--- src/rtl/vga_mem_arbiter.sv ---
// vga_mem_arbiter: shares one memory command port between display read bursts and drawing writes.
// Optional feature macro VGA_ARB_UNDERRUN_EN enables the sticky underrun flag.
module vga_mem_arbiter #(
    parameter int ADDR_W    = 20,
    parameter int DATA_W    = 16,
    parameter int BURST_LEN = 16
) (
    input  logic              pixel_clk,
    input  logic              reset,
    input  logic              disp_req,
    input  logic [ADDR_W-1:0] disp_addr,
    output logic              disp_ack,
    output logic [DATA_W-1:0] disp_rdata,
    output logic              disp_rvalid,
    output logic              disp_done,
    input  logic              draw_valid,
    output logic              draw_ready,
    input  logic [ADDR_W-1:0] draw_addr,
    input  logic [DATA_W-1:0] draw_wdata,
    output logic              mem_cmd_valid,
    input  logic              mem_cmd_ready,
    output logic              mem_cmd_we,
    output logic [ADDR_W-1:0] mem_cmd_addr,
    output logic [DATA_W-1:0] mem_cmd_wdata,
    input  logic [DATA_W-1:0] mem_rdata,
    input  logic              mem_rvalid,
    input  logic              line_start,
    output logic              underrun
);
    localparam int CW = $clog2(BURST_LEN + 1);
    typedef enum logic [1:0] {IDLE, DISP_CMD, DISP_WAIT} state_t;
    state_t            state;
    logic [ADDR_W-1:0] rd_addr;
    logic [CW-1:0]     cmd_cnt;
    logic [CW-1:0]     rd_out;
    logic              rd_cmd;
    logic              draw_ok;
    logic              rd_hs;
    assign rd_cmd  = state == DISP_CMD;
    assign draw_ok = (state == IDLE && !disp_req) || state == DISP_WAIT;
    assign rd_hs   = rd_cmd && mem_cmd_ready;
    // Command mux and read-return gating; a pending display request blocks draws in IDLE
    always_comb begin
        mem_cmd_valid = rd_cmd || (draw_ok && draw_valid);
        mem_cmd_we    = !rd_cmd;
        mem_cmd_addr  = rd_cmd ? rd_addr : draw_addr;
        mem_cmd_wdata = draw_wdata;
        draw_ready    = draw_ok && mem_cmd_ready;
        disp_rvalid   = mem_rvalid && rd_out != '0;
        disp_rdata    = mem_rdata;
        disp_done     = disp_rvalid && state == DISP_WAIT && rd_out == CW'(1);
    end
    // Burst sequencer: accept, issue BURST_LEN reads, then wait for the last return
    always_ff @(posedge pixel_clk or posedge reset) begin
        if (reset) begin
            state    <= IDLE;
            rd_addr  <= '0;
            cmd_cnt  <= '0;
            disp_ack <= 1'b0;
        end else begin
            disp_ack <= 1'b0;
            case (state)
                IDLE: if (disp_req) begin
                    state    <= DISP_CMD;
                    rd_addr  <= disp_addr;
                    cmd_cnt  <= '0;
                    disp_ack <= 1'b1;
                end
                DISP_CMD: if (mem_cmd_ready) begin
                    rd_addr <= rd_addr + 1'b1;
                    cmd_cnt <= cmd_cnt + 1'b1;
                    if (cmd_cnt == CW'(BURST_LEN - 1)) state <= DISP_WAIT;
                end
                DISP_WAIT: if (disp_done) state <= IDLE;
                default: state <= IDLE;
            endcase
        end
    end
    // Outstanding reads; simultaneous issue and return leave the count unchanged
    always_ff @(posedge pixel_clk or posedge reset) begin
        if (reset) rd_out <= '0;
        else if (rd_hs && !disp_rvalid) rd_out <= rd_out + 1'b1;
        else if (!rd_hs && disp_rvalid) rd_out <= rd_out - 1'b1;
    end
`ifdef VGA_ARB_UNDERRUN_EN
    // Sticky flag: a line started while a burst was still in flight
    always_ff @(posedge pixel_clk or posedge reset) begin
        if (reset) underrun <= 1'b0;
        else if (line_start && state != IDLE) underrun <= 1'b1;
    end
`else
    logic unused_line_start;
    assign unused_line_start = line_start;
    assign underrun = 1'b0;
`endif
endmodule

--- config.mk ---
export PLATFORM = ihp-sg13g2
export DESIGN_NAME = vga_mem_arbiter
export DESIGN_NICKNAME = d
export VERILOG_FILES = /design/src/rtl/vga_mem_arbiter.sv
export SDC_FILE = /design/constraint.sdc
export NUM_CORES = 1
export LEC_CHECK = 0
export ABC_AREA = 1
export BUFFER_PORTS_ARGS = -buffer_cell sg13g2_buf_2
export CAP_MARGIN = 20
export CELL_PAD_IN_SITES_DETAIL_PLACEMENT = 1
export CELL_PAD_IN_SITES_GLOBAL_PLACEMENT = 2
export CORE_ASPECT_RATIO = 0.8
export CORE_MARGIN = 20
export CORE_UTILIZATION = 23
export CTS_BUF_LIST = sg13g2_buf_8 sg13g2_buf_16
export CTS_CLUSTER_DIAMETER = 30
export DETAILED_ROUTE_END_ITERATION = 16
export PLACE_DENSITY = 0.89
export SLEW_MARGIN = 20
export SYNTH_ARGS = -nofsm -noshare
export SYNTH_HDL_FRONTEND = slang
export SYNTH_SLANG_ARGS = --single-unit
--- constraint.sdc ---
create_clock -name pixel_clk -period 1.41 [get_ports pixel_clk]
set_input_delay 0 -clock pixel_clk [delete_from_list [all_inputs] [get_ports pixel_clk]]
set_output_delay 0 -clock pixel_clk [all_outputs]
set_load 0.05 [all_outputs]
==> impl_metrics.env, run 1 <==
export IMPL_run_status="finished, violations left"
export IMPL_violations="negative setup slack"
export IMPL_grt_use_metal3_pct=7.850
export IMPL_postSynthAreaPerCell_um2=12.56
export IMPL_drtPass1Iterations=4
export IMPL_rows=30
export IMPL_cp_slowest_stage_delay_ns=0.20
export IMPL_power_density_nw_per_um2=1040
export IMPL_synthesis_area_um2=4006
export IMPL_drt_iter0_drc=73
export IMPL_start_kind="flop"
export IMPL_ys_warnings_count=1
export IMPL_cp_num_buf_inv=0
export IMPL_clockBufferDepth=2
export IMPL_grt_pass1_wl_um=15710
export IMPL_drv_slew=0
export IMPL_layout_common_cells="78 x buf_2, 50 x inv_1, 38 x o21ai_1, 38 x buf_1, 30 x a21oi_1"
export IMPL_grtUsagemetal4_pct=0.1575
export IMPL_setup_slack_ns=-0.003285
export IMPL_routed_wl_um=10380
export IMPL_viasPerCell=5.576
export IMPL_cp_top_family="simple AND/OR/NAND/NOR gates"
export IMPL_busiest_layer="Metal2"
export IMPL_synthToLayoutAreaGrowth_pct=25.77
export IMPL_crit_path_cell_trace="nand3_1, nor3_2, nand4_1, nor3_2, nand4_1, nor3_2, nand4_1, nand2_1, a21oi_2"
export IMPL_utilization_pct=30.15
export IMPL_drv_fanout=0
export IMPL_min_path_type="in -> out"
export IMPL_leakagePower_nw=711.8
export IMPL_clock_sinks=33
export IMPL_gr_total_overflow=0
export IMPL_netSwitchingFraction_pct=40.30
export IMPL_die_area_um2=29640
export IMPL_critical_path_peak_fanout=4
export IMPL_synth_fp_nets=398
export IMPL_cts_max_level=3
export IMPL_root_buffer="buf_8"
export IMPL_core_area_um2=16710
export IMPL_cts_tree="built"
export IMPL_post_route_min_period_ns=1.413
export IMPL_dp_hpwl_um=8610
export IMPL_setup_viol=1
export IMPL_clk_transition_reported_paths_ns=0.03
export IMPL_peakVddDrop_mv=6.178
export IMPL_num_vias=2286
export IMPL_antenna_found_initial=0
export IMPL_die_w_um=187.6
export IMPL_pwr_share_comb_pct=45.4
export IMPL_slowest_stage="dfrbpq_2"
export IMPL_relSlewSlack_pct=90.69
export IMPL_grt_max_degree=9
export IMPL_r2r_setup_slack_ns=-0.003
export IMPL_p_clk_share_pct=14.7
export IMPL_end_kind="flop"
export IMPL_place_ws_ns=-0.07828
export IMPL_postSynthCellCount=319
export IMPL_grt_metal2_usage_pct=11.20
export IMPL_antenna_cells=0
export IMPL_p_switching_mw=2.113
export IMPL_rsz0062_at_grt="yes"
export IMPL_io_pins=138
export IMPL_ys_seq_elements=33
export IMPL_initial_core_util_pct=23.97
export IMPL_layout_commonest_cell="buf_2"
export IMPL_skew_ns=0.003785
export IMPL_clock_fmax_ghz=0.7076
export IMPL_ant_nets=0
export IMPL_wire_per_inst_um=25.32
export IMPL_cap_violations=0
export IMPL_tap_cells=0
export IMPL_ys_types=26
export IMPL_ys_seq_area_share_pct=40.36
export IMPL_finalPower_mw=5.242
export IMPL_p_int_mw=3.129
export IMPL_grt_usage_pct=4.683
export IMPL_drive_above_1_share_pct=29.51
export IMPL_clkLatencyLatePin_ns=0.17
export IMPL_worstPathArrival_ns=1.47
export IMPL_tightestPinTransition_ns=0.2335
export IMPL_place_gp_congestion=0.5381
export IMPL_period_share_pct=100.2
export IMPL_finalHoldViolations=0
export IMPL_port_buffers=71
export IMPL_cp_data_required_time_ns=1.46
export IMPL_first_global_vias=2481
export IMPL_drc_errors=0
export IMPL_cts_made_buffers=9
export IMPL_critPathKind="reg -> reg"
export IMPL_seqPwrFrac_pct=40.0
export IMPL_dieHeight_um=158.0
export IMPL_final_nets=484
-- worst paths after layout --
path / start / end / cells after the start
setup reg to reg: rd_addr[0] / rd_addr[19] / 9
min in group asynchronous: reset / rd_addr[7] / 2
max in group asynchronous: reset / cmd_cnt[4] / 4
hold / removal: mem_rdata[6] / disp_rdata[6] / 0
hold reg to reg: cmd_cnt[3] / cmd_cnt[3] / 2
setup / recovery: rd_addr[0] / rd_addr[19] / 9
-- worst register-to-register path: cells and delay by family, from the launching register on --
family	cells	stage delay, ns
simple gates	8	1.03
flops	1	0.20
compound gates	1	0.06
-- sequential cells by signal, summed over array words and instances (netlist names) --
signal / count
rd_out: 5
state: 2
rd_addr: 20
disp_ack: 1
cmd_cnt: 5
-- what timing repair did --
action,in CTS,in global routing
setup buffers,1,10
hold endpoints to repair,1,0
hold buffers,1,0
cloned,0,0
gates resized for setup,9,17
pin swaps,4,17
endpoints found under the setup margin,6,15
-- stage by stage --
step                      hold slack [ns]  setup TNS (ns)  cells  instance area (um^2)
final                          0.00003891       -0.003285    410                  5039
after global routing            0.0003862         -0.7164    410                  5039
after CTS                       0.0001993         -0.2076    400                  4901
after detailed placement        0.0001993         -0.1628    382                  4598
after global placement          0.0001993               0    382                  4598
after floorplan                    0.1081               0    319                  4006
-- cells by family (layout without fill, tap and decap cells) --
family	after synthesis	after routing	share of synthesized area, %
other	1	1	0.1812
buffers and inverters	90	181	14.22
and+or+nand+nor	101	101	21.33
xor gates and xnor gates	8	8	2.899
AOI/OAI and AO/OA	84	84	20.06
muxes	2	2	0.9511
DFF	33	33	40.36
-- cell type report --
| type | count | area (um^2) |
|---|---|---|
| clock buffer | 9 | 212.3 |
| sequential | 33 | 1626 |
| timing repair buffer | 118 | 1014 |
| tie | 1 | 7.258 |
| inverter | 47 | 263.1 |
| multi-input combinational | 195 | 1878 |
| clock inverter | 7 | 38.10 |
| fill | 1289 | 11670 |
-- cells in the mapped netlist (all sizes together) --
cell | n | area (um^2)
a22oi | 6 | 65.09
nand2b | 3 | 32.66
o21ai | 38 | 344.7
nor2 | 35 | 257.6
nand4 | 8 | 87.09
a21oi | 33 | 304.8
xnor2 | 7 | 101.6
inv | 47 | 257.6
nor2b | 2 | 18.14
mux2 | 2 | 38.10
nand2 | 34 | 250.4
nand3 | 9 | 81.65
nor3 | 9 | 117.9
and2 | 1 | 9.072
dfrbpq | 33 | 1617
tielo | 1 | 7.258
buf | 43 | 312.1
xor2 | 1 | 14.52
a21o | 7 | 88.91
-- power groups by stage --
stage	combinational (mW)	clock [mW]	sequential (mW)
after detailed placement	2.32	0	2.08
after global routing	2.61	0.812	2.13
final	2.38	0.768	2.09
after floorplan	1.71	0	2.03
after CTS	2.35	0.781	2.08
after global placement	2.26	0	2.06
-- metal layers --
metal	vias up	part of all wire (%)	wire [um]
Metal5	-	0	0
Metal4	0	0.81	84
Metal3	25	45	4628
Metal2	1050	55	5667
Metal1	1211	-	-
Power figures use the tool's default switching activity.
==> inputs of run 2 (changes only) <==
- SETUP_SLACK_MARGIN: unset -> 0.5
- SLEW_MARGIN: 20 -> 15
==> impl_metrics.env, run 2 (synthesis results as in run 1) <==
export IMPL_run_status="finished, violations left"
export IMPL_violations="negative setup slack"
export IMPL_antenna_found_initial=0
export IMPL_leakagePower_nw=628.6
export IMPL_cap_violations=0
export IMPL_reg_top3="rd_addr (20), cmd_cnt (5), rd_out (5)"
export IMPL_cts_tree="built"
export IMPL_place_ws_ns=-0.06196
export IMPL_worstPathArrival_ns=1.75
export IMPL_die_area_um2=29640
export IMPL_tightestPinTransition_ns=0.3058
export IMPL_clock_sinks=33
export IMPL_dieHeight_um=158.0
export IMPL_regArea_um2=1631
export IMPL_dp_cells=380
export IMPL_end_kind="flop"
export IMPL_final_nets=542
export IMPL_setup_slack_ns=-0.2906
export IMPL_antenna_cells=0
export IMPL_die_w_um=187.6
export IMPL_synthToLayoutAreaGrowth_pct=70.83
export IMPL_clk_transition_reported_paths_ns=0.03
export IMPL_initial_core_util_pct=23.97
export IMPL_drtPass1Iterations=4
export IMPL_cts_max_level=3
export IMPL_drt_iter0_drc=189
export IMPL_top_register="rd_addr"
export IMPL_utilization_pct=40.96
export IMPL_ant_nets=0
export IMPL_rows=30
export IMPL_drv_fanout=0
export IMPL_cts_made_buffers=9
export IMPL_finalInstanceArea_um2=6844
export IMPL_layout_common_cells="67 x buf_2, 57 x buf_1, 44 x inv_1"
export IMPL_critPathKind="reg -> reg"
export IMPL_largest_reg_flops=20
export IMPL_start_kind="flop"
export IMPL_nFillCells=1207
export IMPL_post_route_min_period_ns=1.701
export IMPL_cp_data_required_time_ns=1.46
export IMPL_critical_path_peak_fanout=2
export IMPL_setup_viol=12
export IMPL_skew_ns=0.001696
export IMPL_layout_commonest_cell="buf_2"
export IMPL_first_global_vias=2702
export IMPL_finalHoldViolations=0
export IMPL_power_density_nw_per_um2=1050
export IMPL_io_pins=138
export IMPL_clockBufferDepth=2
export IMPL_multi_input_comb_area_um2=2117
export IMPL_clock_fmax_ghz=0.5880
export IMPL_clkLatencyLatePin_ns=0.17
export IMPL_gr_total_overflow=0
export IMPL_num_vias=2876
export IMPL_ctsHoldBuffers=0
export IMPL_grt_pass1_wl_um=19400
export IMPL_wire_per_inst_um=32.45
export IMPL_drv_slew=0
export IMPL_core_area_um2=16710
export IMPL_drc_errors=0
export IMPL_dpl_cell_area_um2=4736
export IMPL_root_buffer="buf_8"
export IMPL_port_buffers=71
export IMPL_relSlewSlack_pct=87.81
export IMPL_viasPerCell=6.145
export IMPL_min_path_type="in -> out"
export IMPL_grt_max_degree=9
export IMPL_dp_hpwl_um=8571
export IMPL_drive_above_1_share_pct=48.08
export IMPL_rsz0062_at_grt="yes"
export IMPL_routed_wl_um=15190
export IMPL_fin_cells=468
export IMPL_tap_cells=0
export IMPL_place_gp_congestion=0.5019
export IMPL_finalPower_mw=7.186
export IMPL_grt_usage_pct=5.815
export IMPL_peakVddDrop_mv=9.649
export IMPL_period_share_pct=120.6
==> run 2: worst max-delay path, stage by stage (launching register included) <==
cell and delay (ns):
dfrbpq_2 0.18, nand2_2 0.06, buf_1 0.07, buf_2 0.08
nor3_2 0.13, nand4_1 0.23, nor3_2 0.16, nand4_1 0.20
nor3_2 0.15, nand3_1 0.13, nand3_1 0.09, nand2b_2 0.06
nand2_2 0.04
==> run 2: power breakdown <==
| group | total, mW | internal, mW | switching, mW |
|---|---|---|---|
| sequential | 2.13 | 1.88 | 0.252 |
| clock | 0.769 | 0.483 | 0.286 |
| combinational | 4.29 | 2.10 | 2.18 |
| total | 7.19 | 4.47 | 2.72 |
==> run 2: per-stage QoR <==
stage	hold WS [ns]	TNS, ns
6_report	0.00003891	-1.665
2_1_floorplan	0.1081	0
3_3_place_gp	0.0001993	0
5_1_grt	0.0003278	-2.628
3_5_place_dp	0.0001993	-0.1432
4_1_cts	0.0001993	-0.1337
==> run 2: what timing repair did <==
item                       CTS  global route
resized for setup          147            42
pin swaps                   22            29
setup buffers               44            28
setup endpoints to repair   55            56
==> run 2: final cells by class <==
cell class                      instances  area share, %
Inverter                               47          4.056
Tie cell                                1         0.1060
Sequential cell                        33          23.83
Multi-Input combinational cell        195          30.94
Timing Repair Buffer                  176          37.41
Clock inverter                          7         0.5567
Clock buffer                            9          3.102
==> run 2: worst paths after layout <==
check,from,endpoint,slack [ns],cells after the start
max,rd_addr[4],rd_addr[17],-0.29,12
min,mem_rdata[6],disp_rdata[6],0.00004,0
max reg2reg,rd_addr[4],rd_addr[17],-0.29,12
max in group asynchronous,reset,rd_addr[15],0.77,4
min in group asynchronous,reset,state[0],0.17,2
min reg2reg,rd_out[4],rd_out[4],0.29,1
==> run 2: metal layers <==
| layer | up-vias | global-route usage [%] | wire, um |
|---|---|---|---|
| Metal1 | 1337 | - | - |
| Metal2 | 1404 | 16.99 | 8795 |
| Metal3 | 133 | 7.609 | 5284 |
| Metal4 | 2 | 0.04724 | 1104 |
| Metal5 | - | 0 | 0 |
==> inputs of run 3 (changes only) <==
- ABC_AREA: 1 -> unset
- CORE_UTILIZATION: 23 -> 24
- PLACE_DENSITY: 0.89 -> 0.88
==> impl_metrics.env, run 3 <==
export IMPL_run_status="finished clean"
export IMPL_reg2reg_depth=5
export IMPL_start_kind="flop"
export IMPL_fin_cells=474
export IMPL_skew_ns=0.006035
export IMPL_ys_warnings_count=1
export IMPL_initial_core_util_pct=24.69
export IMPL_drt_iter0_drc=235
export IMPL_crit_top_cell="nand4_1"
export IMPL_synth_ff_type="dfrbpq_1"
export IMPL_largest_reg_flops=20
export IMPL_root_buffer="buf_8"
export IMPL_wl_metal3_um=6006
export IMPL_drc_errors=0
export IMPL_drv_fanout=0
export IMPL_critical_path_peak_fanout=5
export IMPL_synth_fp_nets=400
export IMPL_power_density_nw_per_um2=853.8
export IMPL_synth_comb_area_leader="simple AND/OR/NAND/NOR gates"
export IMPL_clock_fmax_ghz=0.8648
export IMPL_cp_data_required_time_ns=1.44
export IMPL_setup_slack_ns=0.2537
export IMPL_drive_above_1_share_pct=40.08
export IMPL_antenna_found_initial=0
export IMPL_ys_seq_elements=33
export IMPL_yosys_top_cells_count="49 x buf_1, 40 x o21ai_1, 33 x dfrbpq_1"
export IMPL_synth_mux_area_share_pct=5.026
export IMPL_postSynthCellCount=321
export IMPL_dp_cells=375
export IMPL_grt_pass1_wl_um=21490
export IMPL_layout_common_cells="60 x buf_1, 59 x buf_2, 44 x buf_8"
export IMPL_clock_sinks=33
export IMPL_ys_seq_area_share_pct=37.31
export IMPL_slowest_stage="dfrbpq_1"
export IMPL_fin_setup_tns_ns=0
export IMPL_grt_usage_pct=6.185
export IMPL_dp_hpwl_um=9264
export IMPL_die_area_um2=30470
export IMPL_nFillCells=1238
export IMPL_wire_per_inst_um=32.00
export IMPL_synthTopCellsByArea="dfrbpq_1 37%, o21ai_1 8.4%, buf_1 8.2%"
export IMPL_setup_viol=0
export IMPL_num_vias=2938
export IMPL_synth_compound_area_share_pct=16.74
export IMPL_wl_metal4_um=888
export IMPL_yosys_area_top_type_share_pct=37.31
export IMPL_end_kind="flop"
export IMPL_io_pins=138
export IMPL_synth_xor_area_share_pct=1.675
export IMPL_port_buffers=71
export IMPL_post_route_min_period_ns=1.156
export IMPL_drt_metal2_wl_um=8273
export IMPL_rsz0062_at_grt="yes"
export IMPL_synthesis_area_um2=4333
export IMPL_multi_input_comb_area_um2=2382
export IMPL_routed_wl_um=15170
export IMPL_layout_commonest_cell="buf_1"
export IMPL_gr_total_overflow=0
export IMPL_cts_tree="built"
export IMPL_crit_path_cell_trace="nand4_1, nor4_2, buf_1, nand4_1, a221oi_1"
export IMPL_top_register="rd_addr"
export IMPL_place_gp_congestion=0.5218
export IMPL_postSynthAreaPerCell_um2=13.50
export IMPL_clkLatencyLatePin_ns=0.17
export IMPL_critPathKind="reg -> reg"
export IMPL_finalHoldViolations=0
export IMPL_tightestPinTransition_ns=0.2497
export IMPL_cts_made_buffers=9
export IMPL_die_w_um=190.2
export IMPL_yosysTopAreaCell="dfrbpq_1"
export IMPL_clk_transition_reported_paths_ns=0.03
export IMPL_regArea_um2=1644
export IMPL_reg_top3="rd_addr (20), cmd_cnt (5), rd_out (5)"
export IMPL_core_area_um2=17550
export IMPL_ys_types=30
export IMPL_min_path_type="in -> out"
export IMPL_grt_max_degree=9
export IMPL_antenna_cells=0
export IMPL_synth_most_common_cell="buf_1"
export IMPL_holdPathStages=0
export IMPL_dieHeight_um=160.2
export IMPL_synthToLayoutAreaGrowth_pct=66.00
export IMPL_clockBufferDepth=2
export IMPL_tap_cells=0
export IMPL_period_share_pct=82.01
export IMPL_ctsHoldBuffers=0
export IMPL_ant_nets=0
export IMPL_place_ws_ns=0.06980
export IMPL_cts_max_level=3
export IMPL_peakVddDrop_mv=9.288
export IMPL_worstPathArrival_ns=1.18
export IMPL_cp_slowest_stage_delay_ns=0.24
export IMPL_leakagePower_nw=669.5
export IMPL_yosys_area_share_simple_pct=27.26
export IMPL_drv_slew=0
export IMPL_first_global_vias=2885
export IMPL_final_nets=548
export IMPL_relSlewSlack_pct=90.04
export IMPL_rows=31
export IMPL_viasPerCell=6.198
export IMPL_drtPass1Iterations=4
export IMPL_cap_violations=0
-- run 3: cell count changes after synthesis, moves of 11 or more --
cell / change
a21oi_1: -17
nor2_1: -16
mux2_1: +11
inv_1: -26
nand2_1: -12
nor3_1: +13
-- run 3: power by group --
part | internal, mW | total [mW] | switching, mW
registers | 1.80 | 2.04 | 0.239
clock network | 0.484 | 0.803 | 0.319
logic | 1.63 | 3.29 | 1.67
total | 3.92 | 6.14 | 2.22
-- run 3: worst paths after layout --
check | from | end | slack (ns)
setup / recovery | rd_addr[11] | rd_addr[16] | 0.25
hold / removal | mem_rdata[3] | disp_rdata[3] | 0.00004
setup reg to reg | rd_addr[11] | rd_addr[16] | 0.25
hold reg to reg | cmd_cnt[2] | cmd_cnt[2] | 0.34
max in group asynchronous | reset | rd_addr[4] | 0.82
min in group asynchronous | reset | cmd_cnt[2] | 0.17
-- run 3: worst max-delay path, delay by kind of cell (launching register included) --
family	cells	cell delay (ns)
AO/OA/AOI/OAI	1	0.16
buffers and inverters	1	0.11
flip-flops	1	0.24
AND/OR/NAND/NOR	3	0.51
-- run 3: area by class of cell --
type	instances	area share (%)
clock buffers	9	2.952
clock inverters	7	0.5298
inverters	20	1.539
multi-input cells	215	33.12
flip-flops and latches	33	22.86
tie cells	1	0.1009
repair buffers	189	38.90
-- run 3: metrics by stage --
step           hold WS (ns)  power, mW  area, um^2  utilization (%)
2_1_floorplan        0.1342      3.525        4429                -
3_3_place_gp      0.0001993      3.897        4884            27.83
3_5_place_dp      0.0001993      3.979        4884            27.83
4_1_cts           0.0001993      5.845        6737            38.39
5_1_grt           0.0003589      6.409        7192            40.98
6_report         0.00004088      6.141        7192            40.98
-- run 3: cell families (layout without fill, tap and decap cells) --
family | Yosys count | in the layout
and+or+nand+nor | 124 | 124
AOI/OAI and AO/OA | 74 | 74
buffers and inverters | 72 | 225
DFF | 33 | 33
muxes | 12 | 12
xor gates and xnor gates | 5 | 5
other | 1 | 1
-- run 3: timing repair --
item	in CTS	in global routing
gates resized for setup	144	36
setup buffers	61	22
cloned	0	0
pin swaps	47	29
endpoints found under the setup margin	55	57
-- run 3: per-layer routing --
layer	share of wire, %	vias to the layer above	track usage, %
Metal3	40	106	8.882
Metal2	55	1401	16.69
Metal1	-	1431	-
Metal5	0	-	0
Metal4	5.9	0	0.08776
